==> src/rtl/imem_loader_pkg.sv <==
// imem_loader_pkg
// Shared definitions for the instruction-memory program loader:
//   - FSM state encoding (S_IDLE..S_ERROR), kept as plain localparams so
//     older code that compares raw state values keeps working
//   - frame-field byte counts (length prefix and checksum trailer)
//   - a helper that says which states take bytes from the stream
package imem_loader_pkg;

    localparam int STATE_W = 3;

    localparam logic [STATE_W-1:0] S_IDLE   = 3'd0;
    localparam logic [STATE_W-1:0] S_LEN_LO = 3'd1;
    localparam logic [STATE_W-1:0] S_LEN_HI = 3'd2;
    localparam logic [STATE_W-1:0] S_DATA   = 3'd3;
    localparam logic [STATE_W-1:0] S_CHECK  = 3'd4;
    localparam logic [STATE_W-1:0] S_DONE   = 3'd5;
    localparam logic [STATE_W-1:0] S_ERROR  = 3'd6;

    // Length prefix is a little-endian 16-bit byte count; checksum is one byte.
    localparam int LEN_FIELD_BYTES = 2;
    localparam int CHK_FIELD_BYTES = 1;
    localparam int LEN_FIELD_W     = 8 * LEN_FIELD_BYTES;
    localparam int CHK_FIELD_W     = 8 * CHK_FIELD_BYTES;

    // The loader is ready for a stream byte only while it is inside a frame.
    function automatic logic accepts_stream(input logic [STATE_W-1:0] s);
        return (s == S_LEN_LO) || (s == S_LEN_HI) ||
               (s == S_DATA)   || (s == S_CHECK);
    endfunction

endpackage

==> src/rtl/imem_loader.sv <==
// imem_loader
// Loads a framed byte stream (LEN_LO, LEN_HI, N payload bytes, CHK) into the
// instruction-memory byte storage starting at address 0, and keeps the CPU
// held in reset until a frame has been loaded and its XOR checksum matched.
//
// Ports:
//   clk        core clock, rising-edge active
//   rst_n      asynchronous active-low reset
//   start      begin a new load (honoured in IDLE, DONE or ERROR only)
//   in_valid   stream byte present
//   in_data    stream byte
//   in_ready   loader accepts in_data this cycle (decoded from state only)
//   mem_we     registered one-cycle byte write strobe
//   mem_addr   registered byte address of the write
//   mem_wdata  registered byte to write
//   cpu_hold   high keeps the CPU in reset with PC at 0
//   done       frame loaded and checksum matched
//   error      frame rejected (oversize length or checksum mismatch)
module imem_loader
    import imem_loader_pkg::*;
#(
    parameter int ADDR_WIDTH = 10
) (
    input  logic                  clk,
    input  logic                  rst_n,
    input  logic                  start,
    input  logic                  in_valid,
    input  logic [7:0]            in_data,
    output logic                  in_ready,
    output logic                  mem_we,
    output logic [ADDR_WIDTH-1:0] mem_addr,
    output logic [7:0]            mem_wdata,
    output logic                  cpu_hold,
    output logic                  done,
    output logic                  error
);

    // The counter is one bit wider than the address so that a frame of
    // exactly 2^ADDR_WIDTH bytes can be counted to completion.
    localparam int CNT_W = ADDR_WIDTH + 1;
    localparam logic [CNT_W-1:0] CAPACITY = {1'b1, {ADDR_WIDTH{1'b0}}};

    logic [STATE_W-1:0]     state;
    logic [7:0]             len_lo;
    logic [CNT_W-1:0]       len_q;
    logic [CNT_W-1:0]       addr_cnt;
    logic [CNT_W-1:0]       addr_next;
    logic [CHK_FIELD_W-1:0] acc;
    logic [LEN_FIELD_W-1:0] frame_len;
    logic                   xfer;
    logic                   too_long;

    assign in_ready  = accepts_stream(state);
    assign xfer      = in_valid && in_ready;
    assign frame_len = {in_data, len_lo};
    assign addr_next = addr_cnt + CNT_W'(1);

    // Compare in 32 bits so the test works for any ADDR_WIDTH up to 31,
    // whether the counter is narrower or wider than the length field.
    assign too_long  = 32'(frame_len) > 32'(CAPACITY);

    // Frame FSM plus the registered memory-port and status outputs.
    // mem_we defaults low every cycle so each accepted payload byte gives
    // exactly one write pulse; mem_addr/mem_wdata simply hold between writes.
    always_ff @(posedge clk or negedge rst_n) begin
        if (!rst_n) begin
            state     <= S_IDLE;
            len_lo    <= '0;
            len_q     <= '0;
            addr_cnt  <= '0;
            acc       <= '0;
            mem_we    <= 1'b0;
            mem_addr  <= '0;
            mem_wdata <= '0;
            cpu_hold  <= 1'b1;
            done      <= 1'b0;
            error     <= 1'b0;
        end else begin
            mem_we <= 1'b0;
            case (state)
                S_IDLE, S_DONE, S_ERROR: begin
                    if (start) begin
                        state    <= S_LEN_LO;
                        acc      <= '0;
                        addr_cnt <= '0;
                        done     <= 1'b0;
                        error    <= 1'b0;
                        cpu_hold <= 1'b1;
                    end
                end
                S_LEN_LO: begin
                    if (xfer) begin
                        len_lo <= in_data;
                        state  <= S_LEN_HI;
                    end
                end
                S_LEN_HI: begin
                    if (xfer) begin
                        if (too_long) begin
                            state <= S_ERROR;
                            error <= 1'b1;
                        end else if (frame_len == '0) begin
                            state <= S_CHECK;
                        end else begin
                            // Truncation is safe: too_long already excluded
                            // anything that does not fit in CNT_W bits.
                            len_q <= CNT_W'(frame_len);
                            state <= S_DATA;
                        end
                    end
                end
                S_DATA: begin
                    if (xfer) begin
                        mem_we    <= 1'b1;
                        mem_addr  <= addr_cnt[ADDR_WIDTH-1:0];
                        mem_wdata <= in_data;
                        acc       <= acc ^ in_data;
                        addr_cnt  <= addr_next;
                        if (addr_next == len_q) begin
                            state <= S_CHECK;
                        end
                    end
                end
                S_CHECK: begin
                    if (xfer) begin
                        if (in_data == acc) begin
                            state    <= S_DONE;
                            done     <= 1'b1;
                            cpu_hold <= 1'b0;
                        end else begin
                            state <= S_ERROR;
                            error <= 1'b1;
                        end
                    end
                end
                default: begin
                    state <= S_IDLE;
                end
            endcase
        end
    end

endmodule

==> config.mk <==
export PLATFORM = asap7
export DESIGN_NAME = imem_loader
export DESIGN_NICKNAME = d
export VERILOG_FILES = /design/src/rtl/imem_loader_pkg.sv /design/src/rtl/imem_loader.sv
export SDC_FILE = /design/constraint.sdc
export NUM_CORES = 1
export LEC_CHECK = 0
export BUFFER_PORTS_ARGS = -buffer_cell BUFx2_ASAP7_75t_R
export CAP_MARGIN = 30
export CORE_AREA = 1.5 1.5 12 12.2
export CORNER = WC
export CTS_BUF_LIST = BUFx2_ASAP7_75t_R
export CTS_CLUSTER_DIAMETER = 25
export CTS_CLUSTER_SIZE = 24
export DETAILED_ROUTE_END_ITERATION = 12
export DIE_AREA = 0 0 13.5 13.7
export PLACE_DENSITY = 0.7
export REMOVE_ABC_BUFFERS = 1
export SETUP_SLACK_MARGIN = 5.0
export SYNTH_ARGS = -nofsm -noshare
export SYNTH_HDL_FRONTEND = slang
export SYNTH_SLANG_ARGS = --single-unit
export TNS_END_PERCENT = 100
==> constraint.sdc <==
# times in ps, capacitances in fF
create_clock -name clk -period 476 [get_ports clk]
set_input_delay 95.2 -clock clk [delete_from_list [all_inputs] [get_ports clk]]
set_output_delay 95.2 -clock clk [all_outputs]
set_load 1 [all_outputs]
# Word-level counts from Yosys, hierarchy flattened
# Cells that the tools add are included.
# classes
n_addsub	1
mul	0
div_mod_pow	0
n_lt_le_gt_ge	1
n_eq_ne	17
shifts	0
muxes	31
n_bitwise	3
reduce_logical	17
# op_table
cell	n
3-bit 2-to-1 mux	8
11-bit 2-to-1 mux	2
11-bit one-hot mux with 2 select lines	1
16-bit by 11-bit > comparator with 1-bit output, second input constant	1
16-bit logical NOT	1
8-bit 2-to-1 mux	2
8-bit one-hot mux with 2 select lines	1
3-bit one-hot mux with 5 select lines	1
2-bit inequality test, second input constant	7
1-bit 2-to-1 mux	12
6-bit AND reduction	2
11-bit by 1-bit adder with 11-bit output, second input constant	1
11-bit == test	1
3-bit == test, second input constant	3
8-bit == test	1
4-bit AND reduction	2
8-bit bitwise XOR	1
3-bit by 2-bit == test with 1-bit output, second input constant	2
2-bit by 1-bit inequality test with 1-bit output, second input constant	2
1-bit one-hot mux with 2 select lines	2
2-bit AND reduction	2
2-bit nonzero test	2
3-bit by 1-bit == test with 1-bit output, second input constant	1
3-bit logical NOT	1
8 further kinds	11
# word_totals
ff_bits	63
latch_bits	0
ram_bits	0
romBits	0
inputBits	12
output_inout_bits	23
memories	0

# Longest topological paths before layout
# Gate-level depths: netlist of run 1.
# logic_depth
word_depth	7
depth_mapped	11

# Worst setup path before layout of run 1
# No wires, ideal clock.
# synth_timing
path_kind	reg-to-reg
start	reg addr_cnt[3]
end	reg state[0]
setup_ps	12.9
t_arrival_ps	490.5
required_time_ps	463.1
path_slack_ps	-27.4
path_stages_with_launch	8
n_path_buf	1
cell_sequence	DFFASRHQNx1 -> OR4x1 -> BUFx6f -> OR4x1 -> XNOR2x1 -> OR5x1 -> OA31x2 -> OR3x1
# synth_via
elab_chain_len	4
# synth_rtl
item	line_no	rtl
start, declared	imem_loader.sv:46	logic [CNT_W-1:0] addr_cnt;
start signal, assigned	imem_loader.sv:118	addr_cnt <= addr_next;
11-bit by 1-bit adder with 11-bit output	imem_loader.sv:56	assign addr_next = addr_cnt + CNT_W'(1);
11-bit == test	imem_loader.sv:119	if (addr_next == len_q) begin
2-bit by 1-bit inequality test with 1-bit output (no line)	--	
6-bit AND reduction (no line)	--	
end signal, assigned	imem_loader.sv:67	state <= S_IDLE;
end signal, assigned	imem_loader.sv:120	state <= S_CHECK;
end signal, assigned	imem_loader.sv:127	state <= S_DONE;
end, declared	imem_loader.sv:43	logic [STATE_W-1:0] state;
# Every way passes these cells.
# A chain may end at the register's enable or synchronous reset.

# Final worst setup path of run 1
# layout_timing
start	reg addr_cnt[4]
end	reg state[0]
# The elaborated chain is that of the path after synthesis.

==> results of run 1 <==
power by group through the flow:
stage / sequential (W) / clock, W / combinational [W]
after floorplan: 0.000210 / 0 / 0.000180
after global placement: 0.000206 / 0 / 0.000252
after detailed placement: 0.000206 / 0 / 0.000255
after CTS: 0.000201 / 0.0000624 / 0.000261
after global routing: 0.000204 / 0.0000670 / 0.000284
final: 0.000201 / 0.0000623 / 0.000268
through the flow:
stage	std cells	TNS, ps	cell area [µm²]	hold slack [ps]	power, W
2_1_floorplan	392	-7128	52.4	52.4	0.000389
3_3_place_gp	545	0	60.3	84.7	0.000458
3_5_place_dp	545	0	60.3	84.4	0.000461
4_1_cts	563	0	61.6	18.9	0.000524
5_1_grt	574	-8.75	62.5	14.9	0.000555
6_report	574	-0.389	62.5	17.1	0.000531
critical path: cells and delay by family (launching register included):
family                    cells  cell delay [ps]
AOI/OAI and AO/OA             1               48
xor gates and xnor gates      1               57
buffers and inverters         1               42
DFF                           1              109
and+or+nand+nor               4              214
cell type report:
type                            count  area share
Inverter                           40      0.0285
Clock buffer                        9      0.0105
Tie cell                           63      0.0441
Multi-Input combinational cell    226       0.385
Clock inverter                      7     0.00653
Timing Repair Buffer               88       0.107
Tap cell                           78      0.0364
Sequential cell                    63       0.382
registers in the layout, summed over array words and instances, names as in the netlist:
| register | cells |
|---|---|
| done | 1 |
| mem_addr | 10 |
| state | 3 |
| cpu_hold | 1 |
| acc | 8 |
| error | 1 |
| len_lo | 8 |
| mem_wdata | 8 |
| len_q | 11 |
| addr_cnt | 11 |
| mem_we | 1 |
cells in the final DEF, fill, tap and decap left out, types with 5 or more instances in the layout:
cell / netlist / final
AND2x2: 13 / 13
AND3x1: 23 / 22
AO21x1: 34 / 34
AOI21x1: 19 / 19
BUFx2: 16 / 84
BUFx3: 2 / 11
DFFASRHQNx1: 63 / 63
INVx1: 40 / 38
INVx2: 0 / 9
NAND2x1: 17 / 17
NOR2x1: 20 / 20
OA21x2: 19 / 19
OAI21x1: 9 / 9
OR2x2: 9 / 9
OR3x1: 6 / 6
OR4x1: 6 / 6
OR5x1: 5 / 5
TIEHIx1: 1 / 63
XNOR2x2: 20 / 20
XOR2x2: 7 / 7
final timing paths:
check | slack [ps] | cells past startpoint | endpoint | start
max | -0.4 | 7 | state[0]$_DFFE_PN0P_ | addr_cnt[4]$_DFFE_PN0P_
max reg2reg | -0.4 | 7 | state[0]$_DFFE_PN0P_ | addr_cnt[4]$_DFFE_PN0P_
min reg2reg | 83 | 1 | mem_wdata[2]$_DFFE_PN0P_ | mem_wdata[2]$_DFFE_PN0P_
min | 17 | 1 | mem_addr[6]$_DFFE_PN0P_ | rst_n
max in group asynchronous | 319 | 2 | len_lo[0]$_DFFE_PN0P_ | rst_n
min in group clk | 30 | 2 | len_lo[5]$_DFFE_PN0P_ | in_data[5]
metal layers:
| metal | routed length [µm] | global-route usage |
|---|---|---|
| M2 | 363 | 0.144 |
| M3 | 500 | 0.138 |
| M4 | 86 | 0.0237 |
| M5 | 24 | 0.0187 |
| M6 | 0 | 0 |
| M7 | 0 | 0 |
cells by family after synthesis:
group	synth area share
AND/OR/NAND/NOR	0.190
flip-flops	0.464
AO/OA/AOI/OAI	0.189
other	0.000849
buffers and inverters	0.0685
XOR/XNOR	0.0875
repair_timing:
item,CTS,global route
resized for setup,5,4
setup buffers,2,11
endpoints found under the setup margin,5,13
pin swaps,6,8
==> metrics.yaml, run 1 <==
placement:
  gp_congestion: 0.530
  dp_slack_ps: 1.45
  portBuffers: 34
  dp_hpwl_um: 725
die:
  placement_rows: 39
  ioPinCount: 35
  dieArea_um2: 185
  core_area_um2: 110
  die_w_um: 13.5
  start_util: 0.467
  die_h_um: 13.7
clock_tree:
  clk_path_buf_depth: 2
  cts_buffers: 9
  clk_pin_slew_worst_paths_ps: 51
  cts.sinks: 63
  htree_levels: 3
  cts_root_buf: "BUFx2"
  clk_latency_ps: 97
  cts_hold_buf: 0
  cts_tree: "built"
synth:
  synthFlopType: "DFFASRHQNx1"
  ys_ff_latch: 63
  synthMostInstantiatedCell: "DFFASRHQNx1"
  ys_async_sr_fraction: 1.00
  synth-seq-area-share: 0.464
  synth.top_cell.area_share: 0.464
  yosys_warnings: 1
  synthTopCellsByCount: "DFFASRHQNx1 (63), INVx1 (40), AO21x1 (34)"
  ys_types: 29
  synthCells: 351
  yosys-top-cells-area: "DFFASRHQNx1 (46%), XNOR2x2 (6.2%), AO21x1 (5.8%)"
  syn_avg_cell_area_um2: 0.147
  syn_area_um2: 51.5
  synth_top_area_cell: "DFFASRHQNx1"
power_and_ir_drop:
  p_leak_nw: 622
  switchingPower_w: 0.000195
  swShare: 0.367
  internal_power_w: 0.000336
  comb_power_share: 0.505
  p_seq_frac: 0.378
  power.density_nw_per_um2: 8500
  ir_drop_mv: 3.36
  pwr-share-clk: 0.117
layout:
  num_antenna_cells: 0
  layout.nets: 503
  postLayoutCoreUtil: 0.567
  syn2layout_area_growth_pct: 21.4
  multiInputGateArea_um2: 24.1
  regArea_um2: 23.9
  fill_cells: 594
  drive_gt1_frac: 0.363
worst_setup_path:
  arrival_ps: 569
  path_class: "reg2reg"
  critPathMaxFanout: 3
  cp_cell_sequence: "BUFx3 > OR5x1 > NOR2x1 > XNOR2x2 > OR3x1 > OA31x2 > OR3x1"
  worst_setup_path_start_kind: "register"
  slowest_delay_ps: 109
  crit_path_top_delay_cell: "DFFASRHQNx1"
  cp.required_ps: 569
  crit_top_cell: "OR3x1"
  end_kind: "register"
route:
  drt-total-wl_um: 975
  wl_per_cell_um: 1.70
  dr_total_vias: 3606
  vias_per_cell: 6.28
  ant_nets: 0
  drt_iter0_drc: 75
  drc: 0
  drt-pass1-iter-count: 4
sta:
  worstMarginPinSlew_ps: 183
  setup_viol: 1
  slew_headroom: 0.429
  fin_crit_sh: 1.00
  hold_viol: 0
  fmax_ghz: 2.10
  fin_skew_ps: 9.45
  drv_slew: 0
  rsz0062_at_grt: "true"
  min_period_ps: 476
  fin_ws_ps: -0.389
outcome:
  status: "finished, violations left"
  failed_checks: "negative setup slack"
global_routing:
  grt-ovfl-total: 0
  grt_first_pass_wirelength_um: 1600
  track_usage: 0.0664
  grt_pass1_vias: 3418
  grt_max_degree: 40
run:
  cap_violations: 0
worst_hold_path:
  hold_class: "in2async"
Note: power is estimated with default switching activity, not from simulation.
==> run 2: changes to the inputs <==
SETUP_SLACK_MARGIN = 40.0   (was 5.0)
SLEW_MARGIN = 5   (was default)
==> run 2 against run 1 <==
The flow still finishes with violations (negative setup slack); worst hold slack improved by 1.3 ps; count of clock-buffer cells in the layout unchanged; critical endpoint unchanged; utilization increased by 1.2 points; register-to-register slack got worse by 3 ps; largest cell class unchanged.
==> metrics.yaml, run 2 (same netlist as run 1, synthesis figures left out) <==
worst_setup_path:
  path_class: "reg2reg"
  crit_start: "addr_cnt[4]$_DFFE_PN0P_"
  arrival_ps: 570  # about the same
  end_kind: "register"
  r2r_setup_slack_ps: -4  # -3 ps
  timing.rr.end: "state[0]$_DFFE_PN0P_"
  critPathMaxFanout: 3  # unchanged
  ff2ff_path_depth: 7  # unchanged
  worst_setup_path_start_kind: "register"
  cp.required_ps: 566  # -3 ps
  r2r-start: "addr_cnt[4]$_DFFE_PN0P_"
die:
  die_w_um: 13.5  # unchanged
  dieArea_um2: 185  # unchanged
  ioPinCount: 35  # unchanged
  core_area_um2: 110  # unchanged
  start_util: 0.467  # unchanged
  die_h_um: 13.7  # unchanged
  placement_rows: 39  # unchanged
placement:
  dp_hpwl_um: 725  # unchanged
  place_inst: 545  # unchanged
  gp_congestion: 0.530  # unchanged
  portBuffers: 34  # unchanged
sta:
  worstMarginPinSlew_ps: 181  # -1.62 ps
  fmax_ghz: 2.08  # -0.70%
  fin_crit_sh: 1.01  # +0.00710
  slew_headroom: 0.434  # +0.00505
  fin_ws_ps: -3.77  # -3.38 ps
  hold_viol: 0  # unchanged
  drv_slew: 0  # unchanged
  fin_skew_ps: 8.23  # -1.22 ps
  rsz0062_at_grt: "true"
  setup_viol: 1  # unchanged
  min_period_ps: 480  # +3.38 ps
power_and_ir_drop:
  p_leak_nw: 655  # +5.5%
  ir_drop_mv: 3.16  # -5.8%
  power.density_nw_per_um2: 8560  # +0.74%
outcome:
  failed_checks: "negative setup slack"
  status: "finished, violations left"
route:
  m2_length_um: 372  # +2.5%
  drc: 0  # unchanged
  m3_length_um: 503  # +0.60%
  drt_iter0_drc: 78  # +4.0%
  drt-total-wl_um: 990  # +1.5%
  dr_total_vias: 3658  # +1.4%
  wl_m4_um: 86  # unchanged
  drt-pass1-iter-count: 4  # unchanged
  wl_per_cell_um: 1.71  # +0.49%
  ant_nets: 0  # unchanged
  vias_per_cell: 6.31  # +0.39%
layout:
  drive_gt1_frac: 0.376  # +0.0136
  fin_cells: 580  # +1.0%
  fill_cells: 586  # -1.3%
  layout_common_cells: "BUFx2 (85), DFFASRHQNx1 (63), TIEHIx1 (63)"
  postLayoutCoreUtil: 0.578  # +0.0116
  reg_top3: "addr_cnt (11), len_q (11), mem_addr (10)"
  final_common_cell: "BUFx2"
  syn2layout_area_growth_pct: 23.9
  num_antenna_cells: 0  # unchanged
  layout.nets: 509  # +1.2%
global_routing:
  grt_max_degree: 40  # unchanged
  grt-ovfl-total: 0  # unchanged
  track_usage: 0.0667  # +0.000298
  grt_first_pass_wirelength_um: 1600  # +0.44%
  grt_pass1_vias: 3437  # +0.56%
clock_tree:
  cts_tree: "built"
  cts.sinks: 63  # unchanged
  cts_root_buf: "BUFx2"
  cts_hold_buf: 0  # unchanged
  cts_buffers: 9  # unchanged
  clk_path_buf_depth: 2  # unchanged
  clk_pin_slew_worst_paths_ps: 51  # about the same
  clk_latency_ps: 96  # about the same
  htree_levels: 3  # unchanged
run:
  cap_violations: 0  # unchanged
worst_hold_path:
  hold_class: "in2async"
run 2: per-stage QoR:
step           TNS, ps  hold WS (ps)  instance area [µm²]  total power (W)  worst slack (ps)
3_5_place_dp         0          84.4                 60.3         0.000461              1.45
5_1_grt          -14.9          15.0                 63.8         0.000570             -7.99
4_1_cts              0          18.9                 62.3         0.000532              1.93
2_1_floorplan    -7128          52.4                 52.4         0.000389              -303
3_3_place_gp         0          84.7                 60.3         0.000458              7.44
6_report         -3.77          18.4                 63.8         0.000546             -3.77
run 2: report_power, final:
group          leakage, nW  internal [W]  total (W)  switching, W
clock                 13.4     0.0000179  0.0000621     0.0000442
combinational          497      0.000155   0.000285      0.000129
sequential             145      0.000173   0.000199     0.0000256
total                  655      0.000346   0.000546      0.000199
run 2: cell type report:
type,instances,area [µm²],area share
Clock buffer,9,0.656,0.0103
Sequential cell,63,23.9,0.374
Timing Repair Buffer,94,7.60,0.119
Tap cell,78,2.27,0.0357
Clock inverter,7,0.408,0.00640
Multi-Input combinational cell,226,24.4,0.383
Tie cell,63,2.76,0.0432
Inverter,40,1.81,0.0283
run 2: metal layers:
layer,share of wire,up-vias,GRT usage
M1,-,1394,-
M2,0.38,2030,0.145
M3,0.51,201,0.138
M4,0.087,33,0.0231
M5,0.026,0,0.0193
M6,0,0,0
M7,0,-,0
run 2: worst max-delay path by stage:
stage	slack, ps	cells past startpoint	end
global placement	7	7	state[0]$_DFFE_PN0P_
detailed placement	1	6	state[0]$_DFFE_PN0P_
finish	-4	7	state[0]$_DFFE_PN0P_
floorplan	-303	7	acc[2]$_DFFE_PN0P_
CTS	2	6	state[0]$_DFFE_PN0P_
global route	-8	7	state[0]$_DFFE_PN0P_
run 2: repair_timing:
action / 4_1_cts / 5_1_grt
endpoints found under the setup margin: 29 / 25
pin swaps: 8 / 9
setup buffers: 6 / 12
gates resized for setup: 12 / 15
cloned: 0 / 1
run 2: critical path, cell delays in order, from the launching register on:
cell and delay, ps:
DFFASRHQNx1 109, BUFx3 42, OR5x1 90, NOR2x1 30, XNOR2x2 57, OR3x1 45
OA31x2 48, OR3x1 52
==> run 3: changes to the inputs <==
CTS_BUF_LIST = default   (was BUFx2_ASAP7_75t_R)
==> run 3 against run 2 <==
The run still ends with negative setup slack unresolved; sequential share of layout area is 0.55 points lower; clock skew is 0.97 ps higher; die area stayed put; largest cell class unchanged; largest power group unchanged; highest routed layer unchanged.
==> metrics.yaml, run 3 (same netlist as run 1, synthesis figures left out) <==
outcome:
  status: "finished, violations left"
  failed_checks: "negative setup slack"
die:
  die_h_um: 13.7  # unchanged
  ioPinCount: 35  # unchanged
  core_area_um2: 110  # unchanged
  dieArea_um2: 185  # unchanged
  die_w_um: 13.5  # unchanged
  start_util: 0.467  # unchanged
  placement_rows: 39  # unchanged
layout:
  layout_common_cells: "BUFx2 (87), DFFASRHQNx1 (63), TIEHIx1 (63)"
  syn2layout_area_growth_pct: 25.7
  final_common_cell: "BUFx2"
  reg_top3: "addr_cnt (11), len_q (11), mem_addr (10)"
  final_area_um2: 64.7  # +1.5%
  fill_cells: 582  # -0.68%
  layout.nets: 510  # +0.20%
  num_antenna_cells: 0  # unchanged
  drive_gt1_frac: 0.376  # -0.000748
  fin_cells: 581  # +0.17%
clock_tree:
  clk_path_buf_depth: 2  # unchanged
  cts_hold_buf: 0  # unchanged
  cts_tree: "built"
  clk_pin_slew_worst_paths_ps: 49  # about the same
  cts_root_buf: "BUFx2"
  clk_latency_ps: 95  # about the same
  htree_levels: 3  # unchanged
  cts_buffers: 9  # unchanged
  cts.sinks: 63  # unchanged
power_and_ir_drop:
  ir_drop_mv: 3.61  # +14%
  power.density_nw_per_um2: 9050  # +5.6%
  p_leak_nw: 677  # +3.3%
  total_power_w: 0.000586  # +7.2%
worst_setup_path:
  slowest_delay_ps: 103  # -6 ps
  cp_cell_sequence: "BUFx3 > OR5x1 > NOR2x1 > XNOR2x2 > OR3x1 > OA31x2 > OR3x1"
  cp.required_ps: 566  # about the same
  crit_top_cell: "OR3x1"
  crit_path_top_delay_cell: "DFFASRHQNx1"
  end_kind: "register"
  worst_setup_path_start_kind: "register"
  path_class: "reg2reg"
  arrival_ps: 566  # -4 ps
  critPathMaxFanout: 5  # +2
sta:
  min_period_ps: 476  # -3.37 ps
  fin_ws_ps: -0.400  # +3.37 ps
  hold_slack_ps: 19.2  # +0.788 ps
  worstMarginPinSlew_ps: 180  # -0.883 ps
  rsz0062_at_grt: "true"
  fin_skew_ps: 9.20  # +0.974 ps
  slew_headroom: 0.437  # +0.00276
  hold_viol: 0  # unchanged
  fin_crit_sh: 1.00  # -0.00707
  fmax_ghz: 2.10  # +0.71%
  drv_slew: 0  # unchanged
  setup_viol: 1  # unchanged
global_routing:
  grt_use_m2: 0.145  # +0.000199
  busiest_layer: "M2"
  grt_pass1_vias: 3434  # -0.087%
  grt_first_pass_wirelength_um: 1600  # -0.56%
  grt_max_degree: 40  # unchanged
  track_usage: 0.0661  # -0.000597
  m3_usage: 0.137  # -0.00128
  grt-ovfl-total: 0  # unchanged
  m4_usage: 0.0192  # -0.00388
route:
  ant_nets: 0  # unchanged
  dr_total_vias: 3679  # +0.57%
  wl_per_cell_um: 1.70  # -0.37%
  drc: 0  # unchanged
  vias_per_cell: 6.33  # +0.40%
  drt_iter0_drc: 86  # +10%
  drt-pass1-iter-count: 4  # unchanged
  drt-total-wl_um: 988  # -0.20%
placement:
  gp_congestion: 0.530  # unchanged
  dp_hpwl_um: 725  # unchanged
  place_inst: 545  # unchanged
  portBuffers: 34  # unchanged
  dpl_cell_area_um2: 60.3  # unchanged
worst_hold_path:
  hold_class: "in2async"
run:
  cap_violations: 0  # unchanged
==> run 3: changes by cell type in the layout (fill, tap and decap cells not counted), sizes merged <==
cell / change
INV: -7
BUF: +8
==> run 3: path summary, 6_finish.rpt <==
check,startpoint,endpoint,slack (ps),depth (start not counted)
min in group clk,in_data[5],len_lo[5]$_DFFE_PN0P_,32,2
max in group asynchronous,rst_n,len_q[8]$_DFFE_PN0P_,321,2
setup / recovery,addr_cnt[3]$_DFFE_PN0P_,state[0]$_DFFE_PN0P_,-0.4,7
setup reg to reg,addr_cnt[3]$_DFFE_PN0P_,state[0]$_DFFE_PN0P_,-0.4,7
hold reg to reg,mem_wdata[2]$_DFFE_PN0P_,mem_wdata[2]$_DFFE_PN0P_,83,1
hold / removal,rst_n,mem_addr[9]$_DFFE_PN0P_,19,1
==> run 3: per-stage QoR <==
| stage | setup WS, ps | util | setup TNS (ps) |
|---|---|---|---|
| after floorplan | -303 | - | -7128 |
| after global placement | 7.44 | 0.547 | 0 |
| after detailed placement | 1.45 | 0.547 | 0 |
| after CTS | 3.67 | 0.572 | 0 |
| after global routing | -3.36 | 0.587 | -3.36 |
| final | -0.400 | 0.587 | -0.400 |
==> run 3: layout make-up <==
cell class | instances | area (µm²) | share of cell area
Multi-Input combinational cell | 226 | 24.4 | 0.377
Tie cell | 63 | 2.76 | 0.0426
Clock buffer | 16 | 1.97 | 0.0304
Sequential cell | 63 | 23.9 | 0.369
Inverter | 40 | 1.79 | 0.0277
Timing Repair Buffer | 95 | 7.65 | 0.118
Tap cell | 78 | 2.27 | 0.0351
==> run 3: critical path, delay by kind of cell, from the launching register on <==
kind            cells  cell delay, ps
simple gates        4             218
flops               1             103
xor+xnor            1              57
compound gates      1              48
buf+inv             1              45
==> run 3: report_power, final <==
| group | switching (W) | internal [W] | leakage [nW] |
|---|---|---|---|
| registers | 0.0000252 | 0.000173 | 145 |
| clock network | 0.0000428 | 0.0000574 | 34.4 |
| logic | 0.000130 | 0.000156 | 497 |
| total | 0.000198 | 0.000387 | 677 |
==> run 3: metal layers <==
layer	vias up	wire, µm
M1	1396	-
M2	2038	368
M3	210	501
M4	35	90
M5	0	28
M6	0	0
M7	-	0
==> run 3: what timing repair did <==
action                                  4_1_cts  5_1_grt
endpoints found under the setup margin       30       25
resized for setup                            12       13
gates cloned                                  0        1
pin swaps                                     8       10
setup buffers                                 5       14
